[src/rtl/k005297_pkg.sv]
// Shared types and constants for the K005297 slot scheduler and its rotator consumers.
// Holds the scheduler state, the requester indices, the rotator geometry and the arbitration helper.
package k005297_pkg;

  typedef enum logic [1:0] {
    IDLE    = 2'd0,
    OWN     = 2'd1,
    STOPPED = 2'd2
  } sched_state_t;

  localparam int REQ_DMA  = 0;
  localparam int REQ_HOST = 1;
  localparam int REQ_HK   = 2;

  localparam int SLOT_LEN  = 5;
  localparam int FRAME_LEN = 20;

  // DMA always wins; host and housekeeping share the remainder by alternating turns.
  function automatic logic [2:0] pick_winner(input logic [2:0] req, input logic hk_turn);
    logic [2:0] win;
    win = '0;
    if (req[REQ_DMA]) begin
      win[REQ_DMA] = 1'b1;
    end else if (req[REQ_HOST] && req[REQ_HK]) begin
      if (hk_turn) win[REQ_HK] = 1'b1;
      else         win[REQ_HOST] = 1'b1;
    end else if (req[REQ_HOST]) begin
      win[REQ_HOST] = 1'b1;
    end else if (req[REQ_HK]) begin
      win[REQ_HK] = 1'b1;
    end
    return win;
  endfunction

endpackage

[src/rtl/k005297_rot20_decode.sv]
// One-cold 20-step rotator decoder: reports the position of the single low bit.
// Any pattern without exactly one low bit is flagged invalid so consumers can ignore it.
module k005297_rot20_decode
  import k005297_pkg::*;
(
  input  logic [FRAME_LEN-1:0] rot_n,
  output logic [4:0]           pos,
  output logic                 valid
);

  logic [4:0] low_cnt;

  always_comb begin
    pos     = '0;
    low_cnt = '0;
    for (int k = 0; k < FRAME_LEN; k++) begin
      if (!rot_n[k]) begin
        pos     = 5'(k);
        low_cnt = low_cnt + 5'd1;
      end
    end
    valid = (low_cnt == 5'd1);
  end

endmodule

[src/rtl/k005297_slot_scheduler.sv]
// Time-sliced grant scheduler for the shared bubble-memory data path (DMA, host, housekeeping).
// Requests a subclock stop after a run of idle frames and withdraws it on the first new request.
module k005297_slot_scheduler
  import k005297_pkg::*;
#(
  parameter int IDLE_FRAMES = 2,
  parameter int CNT_W       = 4
) (
  input  logic                 i_MCLK,
  input  logic                 i_MRST_n,
  input  logic                 i_CLK4M_PCEN_n,
  input  logic                 i_CLK2M_PCEN_n,
  input  logic [FRAME_LEN-1:0] i_ROT20_n,
  input  logic                 i_SYS_RUN_FLAG,
  input  logic [2:0]           i_REQ,
  input  logic [2:0]           i_LOCK,
  output logic [2:0]           o_GNT,
  output logic                 o_SLOT_STB,
  output logic                 o_BUSY,
  output logic                 o_CLK2M_STOPRQ_n
);

  sched_state_t     state;
  logic [2:0]       gnt;
  logic             slot_stb;
  logic             busy;
  logic             stoprq_n;
  logic [CNT_W-1:0] idle_cnt;
  logic             hk_turn;

  logic             tick;
  logic             wake;
  logic [4:0]       pos;
  logic             pos_valid;
  logic             arb_point;
  logic             frame_end;
  logic             any_req;
  logic [2:0]       winner;
  logic             owner_req;
  logic             owner_locked;
  logic             rearb;
  logic [CNT_W-1:0] cnt_next;

  k005297_rot20_decode u_decode (
    .rot_n (i_ROT20_n),
    .pos   (pos),
    .valid (pos_valid)
  );

  assign tick      = ~i_CLK2M_PCEN_n;
  assign wake      = ~i_CLK4M_PCEN_n;
  assign any_req   = |i_REQ;
  assign arb_point = pos_valid && (pos == 5'(0) || pos == 5'(SLOT_LEN) ||
                                   pos == 5'(2 * SLOT_LEN) || pos == 5'(3 * SLOT_LEN));
  assign frame_end = pos_valid && (pos == 5'(FRAME_LEN - 1));

  assign winner       = pick_winner(i_REQ, hk_turn);
  assign owner_req    = |(gnt & i_REQ);
  assign owner_locked = |(gnt & i_LOCK & i_REQ);
  assign rearb        = tick && arb_point && any_req &&
                        (state == IDLE || (state == OWN && !owner_locked));
  assign cnt_next     = (idle_cnt >= CNT_W'(IDLE_FRAMES)) ? idle_cnt : idle_cnt + CNT_W'(1);

  // The run flag beats everything but reset; STOPPED only listens to the 4 MHz wake enable.
  always_ff @(posedge i_MCLK) begin
    if (!i_MRST_n) begin
      state    <= IDLE;
      gnt      <= '0;
      slot_stb <= 1'b0;
      busy     <= 1'b0;
      stoprq_n <= 1'b1;
      idle_cnt <= '0;
      hk_turn  <= 1'b0;
    end else if (!i_SYS_RUN_FLAG && (tick || wake)) begin
      state    <= IDLE;
      gnt      <= '0;
      slot_stb <= 1'b0;
      busy     <= 1'b0;
      stoprq_n <= 1'b1;
      idle_cnt <= '0;
    end else begin
      if (tick) slot_stb <= 1'b0;
      case (state)
        STOPPED: begin
          if (wake && any_req) begin
            stoprq_n <= 1'b1;
            idle_cnt <= '0;
            state    <= IDLE;
          end
        end
        IDLE, OWN: begin
          if (tick) begin
            if (any_req) idle_cnt <= '0;
            if (rearb) begin
              gnt      <= winner;
              busy     <= 1'b1;
              slot_stb <= 1'b1;
              state    <= OWN;
              if (winner[REQ_HOST])    hk_turn <= 1'b1;
              else if (winner[REQ_HK]) hk_turn <= 1'b0;
            end else if (state == OWN && ((arb_point && !owner_locked) || !owner_req)) begin
              gnt   <= '0;
              busy  <= 1'b0;
              state <= IDLE;
            end else if (state == IDLE && !any_req && frame_end) begin
              idle_cnt <= cnt_next;
              if (cnt_next == CNT_W'(IDLE_FRAMES)) begin
                stoprq_n <= 1'b0;
                state    <= STOPPED;
              end
            end
          end
        end
        default: state <= IDLE;
      endcase
    end
  end

  assign o_GNT            = gnt;
  assign o_SLOT_STB       = slot_stb;
  assign o_BUSY           = busy;
  assign o_CLK2M_STOPRQ_n = stoprq_n;

endmodule

[config.mk]
export PLATFORM = asap7
export DESIGN_NAME = k005297_slot_scheduler
export DESIGN_NICKNAME = d
export VERILOG_FILES = /design/src/rtl/k005297_pkg.sv /design/src/rtl/k005297_rot20_decode.sv /design/src/rtl/k005297_slot_scheduler.sv
export SDC_FILE = /design/constraint.sdc
export NUM_CORES = 1
export LEC_CHECK = 0
export BUFFER_PORTS_ARGS = -buffer_cell BUFx2_ASAP7_75t_R
export CORE_ASPECT_RATIO = 0.6
export CORE_UTILIZATION = 33
export CORNER = BC
export CTS_CLUSTER_SIZE = 16
export DETAILED_ROUTE_END_ITERATION = 8
export HOLD_SLACK_MARGIN = 15.0
export PLACE_DENSITY = 0.67
export SYNTH_ARGS = -nofsm -noshare
export SYNTH_HDL_FRONTEND = slang
export SYNTH_SLANG_ARGS = --single-unit
[constraint.sdc]
# times in ps, capacitances in fF
create_clock -name i_MCLK -period 530 [get_ports i_MCLK]
set_input_delay 26.5 -clock i_MCLK [delete_from_list [all_inputs] [get_ports i_MCLK]]
set_output_delay 26.5 -clock i_MCLK [all_outputs]
set_load 10 [all_outputs]
## Yosys cells after proc, flatten, opt, wreduce, memory -nomap -nowiden

Cells that the tools add are included.
Widths: inputs -> output; s select.

| word-level totals | value |
|---|---|
| flip-flop bits (word level) | 13 |
| latch bits | 0 |
| memory bits (writable) | 0 |
| bits in read-only memories | 0 |
| input port bits | 31 |
| output and inout port bits | 6 |
| memories | 0 |

| operators by class | value |
|---|---|
| add/subtract/negate cells | 20 |
| multiply operators | 0 |
| div/mod/pow operators | 0 |
| magnitude comparators | 1 |
| equal/unequal tests | 16 |
| shifts and indexed selects | 0 |
| mux-type cells | 79 |
| bitwise operators | 7 |
| reductions and logical operators | 38 |

Operator list:

| kind | count |
|---|---|
| $mux 5 | 23 |
| $add 5x1->5 const B | 18 |
| $mux 4 | 15 |
| $mux 1 | 22 |
| $mux 2 | 10 |
| $mux 3 | 6 |
| $logic_and 1x1->1 | 13 |
| $ne 2x2->1 const B | 6 |
| $eq 5x4->1 const B | 2 |
| $and 3x3->3 | 3 |
| $reduce_or 3->1 | 3 |
| $ne 4x4->1 const B | 2 |
| $pmux 4 s2 | 1 |
| $reduce_and 7->1 | 1 |
| $logic_or 1x1->1 | 6 |
| $reduce_and 3->1 | 2 |
| $reduce_bool 2->1 | 3 |
| $eq 5x1->1 const B | 1 |
| $eq 5x3->1 const B | 1 |
| $eq 5x5->1 const B | 1 |
| $logic_not 5->1 | 1 |
| $reduce_and 5->1 | 1 |
| $add 4x1->4 const B | 1 |
| $eq 4x2->1 const B | 1 |
| 11 further kinds | 18 |

## Logic depth before layout (Yosys ltp)

Gate-level depths: netlist of run 1.

| logic depth | value |
|---|---|
| word-level depth | 48 |
| mapped depth | 21 |
| gate-level depth less buffers | 20 |

## Cells and area by module

A second synthesis of run 1 with hierarchy kept.

| unflattened totals | value |
|---|---|
| cells, all modules | 197 |
| area, all modules | 22.643 um^2 |

By module, submodules not included:

| module | times used | cells an instance | area an instance (um^2) |
|---|---|---|---|
| k005297_slot_scheduler | 1 | 113 | 13.559 |
| k005297_rot20_decode | 1 | 84 | 9.083 |

## Worst setup path after synthesis of run 1

No wires, ideal clock.

| timing | value |
|---|---|
| path type | input port to flip-flop |
| start | input i_ROT20_n[1] |
| end | register hk_turn |
| setup time | 15.0 ps |
| arrival | 499.4 ps |
| data required time | 515.0 ps |
| slack | 15.6 ps |
| cell stages on the path | 19 |
| buffers on the path | 1 |
| cells stage by stage | INVx1 > FAx1 > INVx1 > FAx1 > OR2x2 > FAx1 > INVx1 > OR3x1 > AO21x1 > FAx1 > INVx1 > XNOR2x2 > OA31x2 > AND4x1 > OA211x2 > BUFx6f > AND3x2 > AND2x2 > OA21x2 |

| on the way | value |
|---|---|
| word-level cells in the longest chain between the ends | 43 |

Ends and longest elaborated chain:

| item | line | text |
|---|---|---|
| start: declaration | k005297_slot_scheduler.sv:13 | `input logic [FRAME_LEN-1:0] i_ROT20_n,` |
| $mux 5 | k005297_rot20_decode.sv:17 | `if (!rot_n[k]) begin` |
| $add 5x1->5 | k005297_rot20_decode.sv:19 | `low_cnt = low_cnt + 5'd1;` |
| $mux 5 | k005297_rot20_decode.sv:17 |  |
| $add 5x1->5 | k005297_rot20_decode.sv:19 |  |
| $mux 5 | k005297_rot20_decode.sv:17 |  |
| $add 5x1->5 | k005297_rot20_decode.sv:19 |  |
| $mux 5 | k005297_rot20_decode.sv:17 |  |
| $add 5x1->5 | k005297_rot20_decode.sv:19 |  |
| [25 not listed] | n/a |  |
| $add 5x1->5 | k005297_rot20_decode.sv:19 |  |
| $mux 5 | k005297_rot20_decode.sv:17 |  |
| $add 5x1->5 | k005297_rot20_decode.sv:19 |  |
| $mux 5 | k005297_rot20_decode.sv:17 |  |
| $eq 5x1->1 | k005297_rot20_decode.sv:22 | `valid = (low_cnt == 5'd1);` |
| $logic_and 1x1->1 (*) | k005297_slot_scheduler.sv:53 | `assign arb_point = pos_valid && (pos == 5'(0) \|\| pos == 5'(SLOT_LEN) \|\|` |
| $logic_and 1x1->1 (*) (3 in series) | k005297_slot_scheduler.sv:60 | `assign rearb = tick && arb_point && any_req &&` |
| $reduce_and 5->1 (no line) (*) | n/a |  |
| end signal: assignment | k005297_slot_scheduler.sv:73 | `hk_turn <= 1'b0;` |
| end signal: assignment | k005297_slot_scheduler.sv:99 | `if (winner[REQ_HOST]) hk_turn <= 1'b1;` |
| end signal: assignment | k005297_slot_scheduler.sv:100 | `else if (winner[REQ_HK]) hk_turn <= 1'b0;` |
| end: declaration | k005297_slot_scheduler.sv:29 | `logic hk_turn;` |

Every way passes the cells marked *; elsewhere a longest branch is shown, timed or not.
A chain may end at the register's enable or synchronous reset.

## Final worst setup path of run 1

Ends and elaborated chain as after synthesis.

==> run metrics, run 1 <==
largest net degree at the start of global routing 12; via count 2123; Crit. End Element flip-flop; skew final 1.561 ps; Multi-input gate area 19.38 um2; IO Pins 37; # DRC 0; Clock Sinks 13; internal power 0.1244 mW; total gr overflow 0; die height 8.815 um; Starting Density 34.93%; Avg Inst Size Synth 0.1115 um2; max layer used M5; vias per cell 6.783; first-pass GRT wire length 861 um; WP data arrival 497 ps; register bit total from synthesis 13; # setup viols final 0; Slew Limit Fails 0; min cycle time layout 466.9 ps; Detailed Routing Iterations Pass 1 2; combinational power share 69.0%; vias in the first global route 1943; MaxCap Viol Count 0; DR WL M4 61 um; Peak VDD IR 2.474 mV; RD Place Congestion 0.5146; clock share of power 13.6%; Detailed Route WL 518 um; CP max FO 11; Hold Fails Final Rpt 0; Startpoint Class primary input; Avg WL per Cell 1.655 um; CTS resizes 0; switching share of power 41.47%; die width 13.36 um; First DRT Iteration DRCs 24; Longest Clk Path Bufs 2; Cells after Synth 229; maximum clock frequency 2.142 GHz; HPWL after DPL 435.1 um; die area 117.8 um2; cell area after synthesis 25.54 um2; n_diodes 0; Core Rows 24; sequential cell area 3.791 um2; Worst EP required 560 ps; number of fill cells 376; status finished, final reports clean; Seq/Total Area, Yosys 14.84%; DR WL M3 192 um; Max-slew headroom 82.23%; Core ar. 73.13 um2; Post-DRT Antenna Nets 0; leakage dissipation 19.52 nW; switching power 0.08815 mW; synth warn 1; total CTS buffers 3; Yosys cell types 37; fin util 40.29%; Flop pwr share 17.4%; unrepaired setup endpoints after global routing no; period utilisation layout 88.10%; critical path type primary input to flip-flop; clock latency on the worst-skew pair 37 ps; Worst-path clk slew 13 ps; Layout Nets 301; CTS tree done; pwr dens 7213 nW/um2; H-Tree Level Count 1; ratio of cells with drive above 1 in the final layout 43.40%; Hold Crit Class primary input to flip-flop; PortBufs 36; Worst-Margin Slew 56.85 ps; clock root buffer BUFx4; TNS Setup 0 ps; area grow syn2layout 15.35%; total track usage 5.487%; M2 Wirelength 237 um; Mapped Nets 264
## final timing paths
path / from / to / slack [ps] / cells past startpoint
max: i_ROT20_n[1] / hk_turn / 63 / 20
min: i_CLK2M_PCEN_n / state[1] / 19 / 3
max reg2reg: o_GNT[2] / hk_turn / 295 / 9
min reg2reg: idle_cnt[2] / idle_cnt[2] / 41 / 1
## power by group through the flow
| stage | clock network, mW | logic [mW] | registers [mW] |
|---|---|---|---|
| final | 0.0288 | 0.147 | 0.0370 |
| after global routing | 0.0298 | 0.153 | 0.0370 |
| after CTS | 0.0289 | 0.147 | 0.0370 |
| after detailed placement | 0 | 0.147 | 0.0382 |
| after global placement | 0 | 0.146 | 0.0382 |
| after floorplan | 0 | 0.129 | 0.0382 |
## critical path: stages
cell,delay [ps]
BUFx2,11
INVx1,9
FAx1,40
INVx1,12
FAx1,39
OR2x2,25
FAx1,31
BUFx3,21
OR3x1,21
AO21x1,15
AO21x1,20
FAx1,43
INVx1,24
XNOR2x2,25
OA31x2,19
AND4x1,22
OA211x2,34
AND3x2,26
AND2x2,16
OA21x2,15
## cells in the final DEF, fill, tap and decap left out, types with 3 or more instances in the layout
cell / instances
NAND2x1: 17
OA31x2: 3
AND2x2: 11
INVx1: 36
OR3x1: 10
AND4x1: 7
XOR2x2: 5
AND3x1: 11
MAJx2: 3
BUFx4: 3
OA211x2: 16
OR2x2: 4
AOI21x1: 6
NOR2x1: 12
DFFHQNx1: 13
OAI21x1: 5
XNOR2x1: 3
XNOR2x2: 9
OA21x2: 13
FAx1: 4
AO21x1: 14
OR4x1: 4
BUFx2: 39
## flip-flops by register name, summed over array words and instances, names as in the netlist
| register | flops |
|---|---|
| o_BUSY | 1 |
| idle_cnt | 4 |
| state | 2 |
| o_CLK2M_STOPRQ_n | 1 |
| o_GNT | 3 |
| hk_turn | 1 |
| o_SLOT_STB | 1 |
## repair_timing
action                     in CTS  in global routing
setup endpoints to repair       0                  0
setup buffers                   0                  0
hold endpoints to repair        1                  0
hold buffers                    2                  0
## cell usage after synthesis (all sizes together)
cell type	number	area, um2
INV	36	1.575
NAND2	17	1.487
OA211	16	1.866
AO21	15	1.327
DFFHQN	13	3.791
OA21	13	1.327
AND3	12	1.064
NOR2	12	1.050
XNOR2	12	1.968
AND2	11	0.9623
OR3	10	0.8748
BUF	8	0.8019
AND4	7	0.7144
AOI21	6	0.6998
OAI21	5	0.5832
OR4	5	0.5249
XOR2	5	0.8019
FA	4	0.8165
OR2	4	0.3499
MAJ	3	0.3937
OA31	3	0.6561
AO22	2	0.2624
AND5	1	0.1166
AO211	1	0.2333
AO31	1	0.2333
AO32	1	0.1166
AO33	1	0.1458
AOI221	1	0.2041
AOI22	1	0.1458
NAND3	1	0.1604
OA222	1	0.1750
OR5	1	0.1166
## stage by stage
step | hold slack, ps | worst slack [ps] | cells | total power, mW | area (um2)
floorplan | 26.73 | 15.55 | 229 | 0.1672 | 25.54
global placement | 40.06 | 29.01 | 307 | 0.1843 | 28.94
detailed placement | 40.32 | 19.77 | 307 | 0.1848 | 28.94
CTS | 18.82 | 63.39 | 313 | 0.2129 | 29.47
global route | 21.44 | 43.76 | 313 | 0.2202 | 29.47
finish | 19.36 | 63.08 | 313 | 0.2125 | 29.47
## area by class of cell
cell class | count | share of cell area, %
timing repair buffer | 40 | 9.995
sequential | 13 | 12.86
clock buffer | 4 | 1.286
multi-input combinational | 172 | 65.76
inverter | 36 | 5.344
tap | 48 | 4.750
## logic make-up after synthesis
kind of cell	count (synthesis)	share of synthesized area (%)
buffers and inverters	44	9.304
AOI/OAI and AO/OA	67	31.22
and+or+nand+nor	81	29.05
adders and majority gates	7	4.737
DFF	13	14.84
xor gates and xnor gates	17	10.84
## layer usage
metal	track usage [%]	vias to the layer above
M1	-	857
M2	15.03	1100
M3	8.313	140
M4	2.161	26
M5	1.418	0
M6	0	0
M7	0	-
No activity file was read; power rests on OpenSTA's default activity.
==> run 2, diff against run 1 <==
--- a/config.mk
+++ b/config.mk
@@ -6,13 +6,15 @@
 export NUM_CORES = 1
 export LEC_CHECK = 0
 export BUFFER_PORTS_ARGS = -buffer_cell BUFx2_ASAP7_75t_R
+export CELL_PAD_IN_SITES_DETAIL_PLACEMENT = 0
+export CELL_PAD_IN_SITES_GLOBAL_PLACEMENT = 1
 export CORE_ASPECT_RATIO = 0.6
 export CORE_UTILIZATION = 33
 export CORNER = BC
 export CTS_CLUSTER_SIZE = 16
 export DETAILED_ROUTE_END_ITERATION = 8
 export HOLD_SLACK_MARGIN = 15.0
-export PLACE_DENSITY = 0.67
+export PLACE_DENSITY = 0.79
 export SYNTH_ARGS = -nofsm -noshare
 export SYNTH_HDL_FRONTEND = slang
 export SYNTH_SLANG_ARGS = --single-unit
==> run 2 against run 1 <==
Compared with the run above:
- combinational power about the same
- non-clock buffer count did not move
- clock-buffer cell count did not move
==> run metrics, run 2 (synthesis results as in run 1) <==
Hold Crit Class primary input to flip-flop (unchanged); Slew Limit Fails 0 (unchanged); via count 2164 (was 2123); H-Tree Level Count 1 (unchanged); Worst EP required 560 ps (about the same); internal power 0.1243 mW (was 0.1244 mW); combinational power share 68.9% (was 69.0%); critical path type primary input to flip-flop (unchanged); first-pass GRT wire length 831 um (was 861 um); leakage dissipation 19.52 nW (unchanged); die width 13.36 um (unchanged); MaxCap Viol Count 0 (unchanged); Avg WL per Cell 1.633 um (was 1.655 um); max incr delay on CP 43 ps (about the same); clock latency on the worst-skew pair 37 ps (about the same); total track usage 5.353% (was 5.487%); Core Rows 24 (unchanged); Worst Path Buf+Inv 5 (unchanged); Post-DP Area 28.94 um2 (unchanged); RD Place Congestion 0.5146 (unchanged); largest net degree at the start of global routing 12 (unchanged); die area 117.8 um2 (unchanged); PortBufs 36 (unchanged); vias in the first global route 1881 (was 1943); hold depth 3 (unchanged); HPWL after DPL 429.4 um (was 435.1 um); WP data arrival 494 ps (was 497 ps); Core ar. 73.13 um2 (unchanged); # setup viols final 0 (unchanged); Post-DRT Antenna Nets 0 (unchanged); crit-path leading delay family adder cells (unchanged); First DRT Iteration DRCs 40 (was 24); R2R cell count 9 (unchanged); clock root buffer BUFx4 (unchanged); Detailed Routing Iterations Pass 1 4 (was 2); Worst-path clk slew 14 ps (was 13 ps); CTS tree done (unchanged); Startpoint Class primary input (unchanged); Starting Density 34.93% (unchanged); Largest Register idle_cnt (unchanged); critical path's most frequent cell FAx1 (unchanged); worst path cell trace BUFx2, INVx1, FAx1, INVx1, FAx1, OR2x2, FAx1, BUFx3, OR3x1, AO21x1, AO21x1, FAx1, INVx1, XNOR2x2, OA31x2, AND4x1, OA211x2, AND3x2, AND2x2, OA21x2 (unchanged); period utilisation layout 87.42% (was 88.10%); commonest non-fill, non-tap cell in the layout BUFx2 (unchanged); switching power 0.08848 mW (was 0.08815 mW); die height 8.815 um (unchanged); Peak VDD IR 2.090 mV (was 2.474 mV); Hold Buf Count CTS 2 (unchanged); final instance area 29.47 um2 (unchanged); pwr dens 7223 nW/um2 (was 7213 nW/um2); most frequent cells in the layout BUFx2 (39), INVx1 (36), NAND2x1 (17) (unchanged); Max-slew headroom 82.47% (was 82.23%); Worst-Margin Slew 56.11 ps (was 56.85 ps); Worst path slowest cell FAx1 (unchanged); TNS Setup 0 ps (unchanged); max reg flops 4 (unchanged); maximum clock frequency 2.158 GHz (was 2.142 GHz); total gr overflow 0 (unchanged); skew final 1.426 ps (was 1.561 ps); switching share of power 41.57% (was 41.47%); ratio of cells with drive above 1 in the final layout 43.40% (unchanged); CP max FO 11 (unchanged); total CTS buffers 3 (unchanged); CTS resizes 0 (unchanged); clock share of power 13.8% (was 13.6%); Longest Clk Path Bufs 2 (unchanged); Layout Nets 301 (unchanged); Crit. End Element flip-flop (unchanged); Clock Sinks 13 (unchanged); n_diodes 0 (unchanged); number of fill cells 384 (was 376); Worst path depth 20 (unchanged); IO Pins 37 (unchanged); status finished, final reports clean (unchanged); # DRC 0 (unchanged); unrepaired setup endpoints after global routing no (unchanged); area grow syn2layout 15.35% (unchanged); Flop pwr share 17.4% (about the same); Detailed Route WL 511 um (was 518 um); Hold Fails Final Rpt 0 (unchanged); Post-CTS Setup Bufs 0 (unchanged); min cycle time layout 463.3 ps (was 466.9 ps); vias per cell 6.914 (was 6.783)
run 2: metal layers:
layer / routed length [um] / part of all wire (%) / global-route usage (%)
M2: 238 / 47 / 14.54
M4: 53 / 10 / 1.857
M6: 0 / 0 / 0
M5: 28 / 5.5 / 1.782
M3: 191 / 37 / 8.125
M7: 0 / 0 / 0
run 2: power groups by stage:
stage,Sequential (mW),Clock (mW),Combinational [mW]
5_1_grt,0.0369,0.0308,0.153
3_5_place_dp,0.0382,0,0.146
6_report,0.0370,0.0293,0.147
4_1_cts,0.0370,0.0296,0.147
3_3_place_gp,0.0382,0,0.146
2_1_floorplan,0.0382,0,0.129
run 2: worst paths after layout:
kind / startpoint / to / slack, ps
setup reg to reg: o_GNT[2] / hk_turn / 296
hold reg to reg: idle_cnt[2] / idle_cnt[2] / 41
setup / recovery: i_ROT20_n[1] / hk_turn / 67
hold / removal: i_CLK2M_PCEN_n / state[1] / 18
run 2: through the flow:
step	hold slack (ps)	worst slack, ps	power [mW]	instances	util [%]
6_report	17.94	66.68	0.2128	313	40.29
3_5_place_dp	40.45	21.13	0.1847	307	39.57
5_1_grt	18.56	44.60	0.2210	313	40.29
3_3_place_gp	40.05	27.96	0.1844	307	39.57
4_1_cts	18.00	66.02	0.2135	313	40.29
2_1_floorplan	26.73	15.55	0.1672	229	-
run 2: cell type report:
type                       count  area [um2]  share of cell area, %
tap                           48       1.400                  4.750
multi-input combinational    172       19.38                  65.76
inverter                      36       1.575                  5.344
clock buffer                   4      0.3791                  1.286
sequential                    13       3.791                  12.86
timing repair buffer          40       2.945                  9.995
run 2: worst register-to-register path, stage delays in order, from the launching register on:
cell	delay (ps)
DFFHQNx1	44
INVx1	10
AO33x2	31
NOR2x1	11
OA211x2	20
AND4x1	21
OA211x2	34
AND3x2	27
AND2x2	16
OA21x2	15
==> run 3, diff against run 2 <==
--- a/config.mk
+++ b/config.mk
@@ -15,6 +15,7 @@
 export DETAILED_ROUTE_END_ITERATION = 8
 export HOLD_SLACK_MARGIN = 15.0
 export PLACE_DENSITY = 0.79
+export REMOVE_ABC_BUFFERS = 1
 export SYNTH_ARGS = -nofsm -noshare
 export SYNTH_HDL_FRONTEND = slang
 export SYNTH_SLANG_ARGS = --single-unit
==> run 3 against run 2 <==
Compared with the run above:
- clock skew grew 0.70 ps
- via count shrank 0.14%
- power is essentially flat
- sequential share of layout area is the same
- critical path type unchanged
- largest cell class unchanged
- highest routed layer unchanged
==> run metrics, run 3 (synthesis results as in run 1) <==
# DRC 0 (unchanged); total CTS buffers 3 (unchanged); Hold Crit Class primary input to flip-flop (unchanged); clock root buffer BUFx4 (unchanged); CTS tree done (unchanged); vias per cell 6.904 (was 6.914); die width 13.36 um (unchanged); Largest Register idle_cnt (unchanged); Longest Clk Path Bufs 2 (unchanged); Post-DRT Antenna Nets 0 (unchanged); DR WL M4 55 um (was 53 um); Core Rows 24 (unchanged); min cycle time layout 465.5 ps (was 463.3 ps); pwr dens 7230 nW/um2 (was 7223 nW/um2); max layer used M5 (unchanged); n_diodes 0 (unchanged); die height 8.815 um (unchanged); CP max FO 11 (unchanged); HPWL after DPL 449.4 um (was 429.4 um); MaxCap Viol Count 0 (unchanged); Layout Nets 301 (unchanged); critical path's most frequent cell FAx1 (unchanged); Core ar. 73.13 um2 (unchanged); Clock Sinks 13 (unchanged); Worst path slowest cell FAx1 (unchanged); M2 Wirelength 256 um (was 238 um); status finished, final reports clean (unchanged); Worst path depth 20 (unchanged); die area 117.8 um2 (unchanged); Max-slew headroom 82.54% (was 82.47%); total track usage 5.814% (was 5.353%); WP data arrival 496 ps (was 494 ps); Worst EP required 561 ps (was 560 ps); DP Worst Slack 21.40 ps (was 21.13 ps); IO Pins 37 (unchanged); Worst Path Buf+Inv 5 (unchanged); Starting Density 34.93% (unchanged); hold depth 3 (unchanged); H-Tree Level Count 1 (unchanged); Avg WL per Cell 1.709 um (was 1.633 um); final worst slack 64.47 ps (was 66.68 ps); most frequent cells in the layout BUFx2 (39), INVx1 (36), NAND2x1 (17) (unchanged); maximum clock frequency 2.148 GHz (was 2.158 GHz); period utilisation layout 87.84% (was 87.42%); unrepaired setup endpoints after global routing no (unchanged); Detailed Route WL 535 um (was 511 um); Slew Limit Fails 0 (unchanged); PortBufs 36 (unchanged); max incr delay on CP 44 ps (was 43 ps); clock latency on the worst-skew pair 38 ps (was 37 ps); Worst-Margin Slew 55.86 ps (was 56.11 ps); vias in the first global route 1907 (was 1881); # setup viols final 0 (unchanged); Peak VDD IR 1.979 mV (was 2.090 mV); Overall Power 0.2131 mW (was 0.2128 mW); Hold Fails Final Rpt 0 (unchanged); leakage dissipation 19.52 nW (unchanged); CTS resizes 0 (unchanged); first-pass GRT wire length 901 um (was 831 um); Detailed Routing Iterations Pass 1 2 (was 4); via count 2161 (was 2164); crit-path leading delay family adder cells (unchanged); First DRT Iteration DRCs 37 (was 40); Hold Buf Count CTS 2 (unchanged); Startpoint Class primary input (unchanged); largest net degree at the start of global routing 12 (unchanged); critical path type primary input to flip-flop (unchanged); Post-CTS Setup Bufs 0 (unchanged); area grow syn2layout 15.35% (unchanged); Worst-path clk slew 13 ps (was 14 ps); ratio of cells with drive above 1 in the final layout 43.40% (unchanged); total gr overflow 0 (unchanged); RD Place Congestion 0.5284 (was 0.5146); DR WL M3 194 um (was 191 um); Min Hold Slack 18.85 ps (was 17.94 ps); skew final 2.125 ps (was 1.426 ps); R2R cell count 9 (unchanged); Crit. End Element flip-flop (unchanged); max reg flops 4 (unchanged); worst path cell trace BUFx2, INVx1, FAx1, INVx1, FAx1, OR2x2, FAx1, BUFx3, OR3x1, AO21x1, AO21x1, FAx1, INVx1, XNOR2x2, OA31x2, AND4x1, OA211x2, AND3x2, AND2x2, OA21x2 (unchanged); TNS Setup 0 ps (unchanged); commonest non-fill, non-tap cell in the layout BUFx2 (unchanged)
[run 3: cell counts in the layout (fill, tap and decap cells not counted)]
No cell type changed its count.
[run 3: worst register-to-register path, delay by kind of cell, from the launching register on]
family / cells / stage delay [ps]
AOI/OAI and AO/OA: 4 / 101
buffers and inverters: 1 / 12
DFF: 1 / 46
and+or+nand+nor: 4 / 74
[run 3: area by class of cell]
cell class / count / area [um2]
clock buffer: 4 / 0.3791
fill: 374 / 43.67
inverter: 36 / 1.575
multi-input combinational: 172 / 19.38
sequential: 13 / 3.791
tap: 48 / 1.400
timing repair buffer: 40 / 2.945
[run 3: worst paths after layout]
| kind | from | to | slack (ps) |
|---|---|---|---|
| setup / recovery | i_ROT20_n[1] | hk_turn | 64 |
| hold / removal | i_CLK2M_PCEN_n | state[1] | 19 |
| setup reg to reg | o_GNT[2] | hk_turn | 291 |
| hold reg to reg | idle_cnt[3] | idle_cnt[3] | 41 |
[run 3: routing by layer]
metal | up-vias | track usage [%]
M1 | 859 | -
M6 | 0 | 0
M5 | 0 | 2.145
M4 | 26 | 2.059
M2 | 1138 | 16.00
M7 | - | 0
M3 | 138 | 8.448
[run 3: where the power goes]
group	total (mW)	internal (mW)	switching (mW)
clock network	0.0292	0.0160	0.0133
registers	0.0370	0.0370	0.00000759
logic	0.147	0.0714	0.0754
[run 3: through the flow]
stage,std cells,util (%),cell area [um2]
floorplan,221,-,24.74
global placement,307,39.57,28.94
detailed placement,307,39.57,28.94
CTS,313,40.29,29.47
global route,313,40.29,29.47
finish,313,40.29,29.47
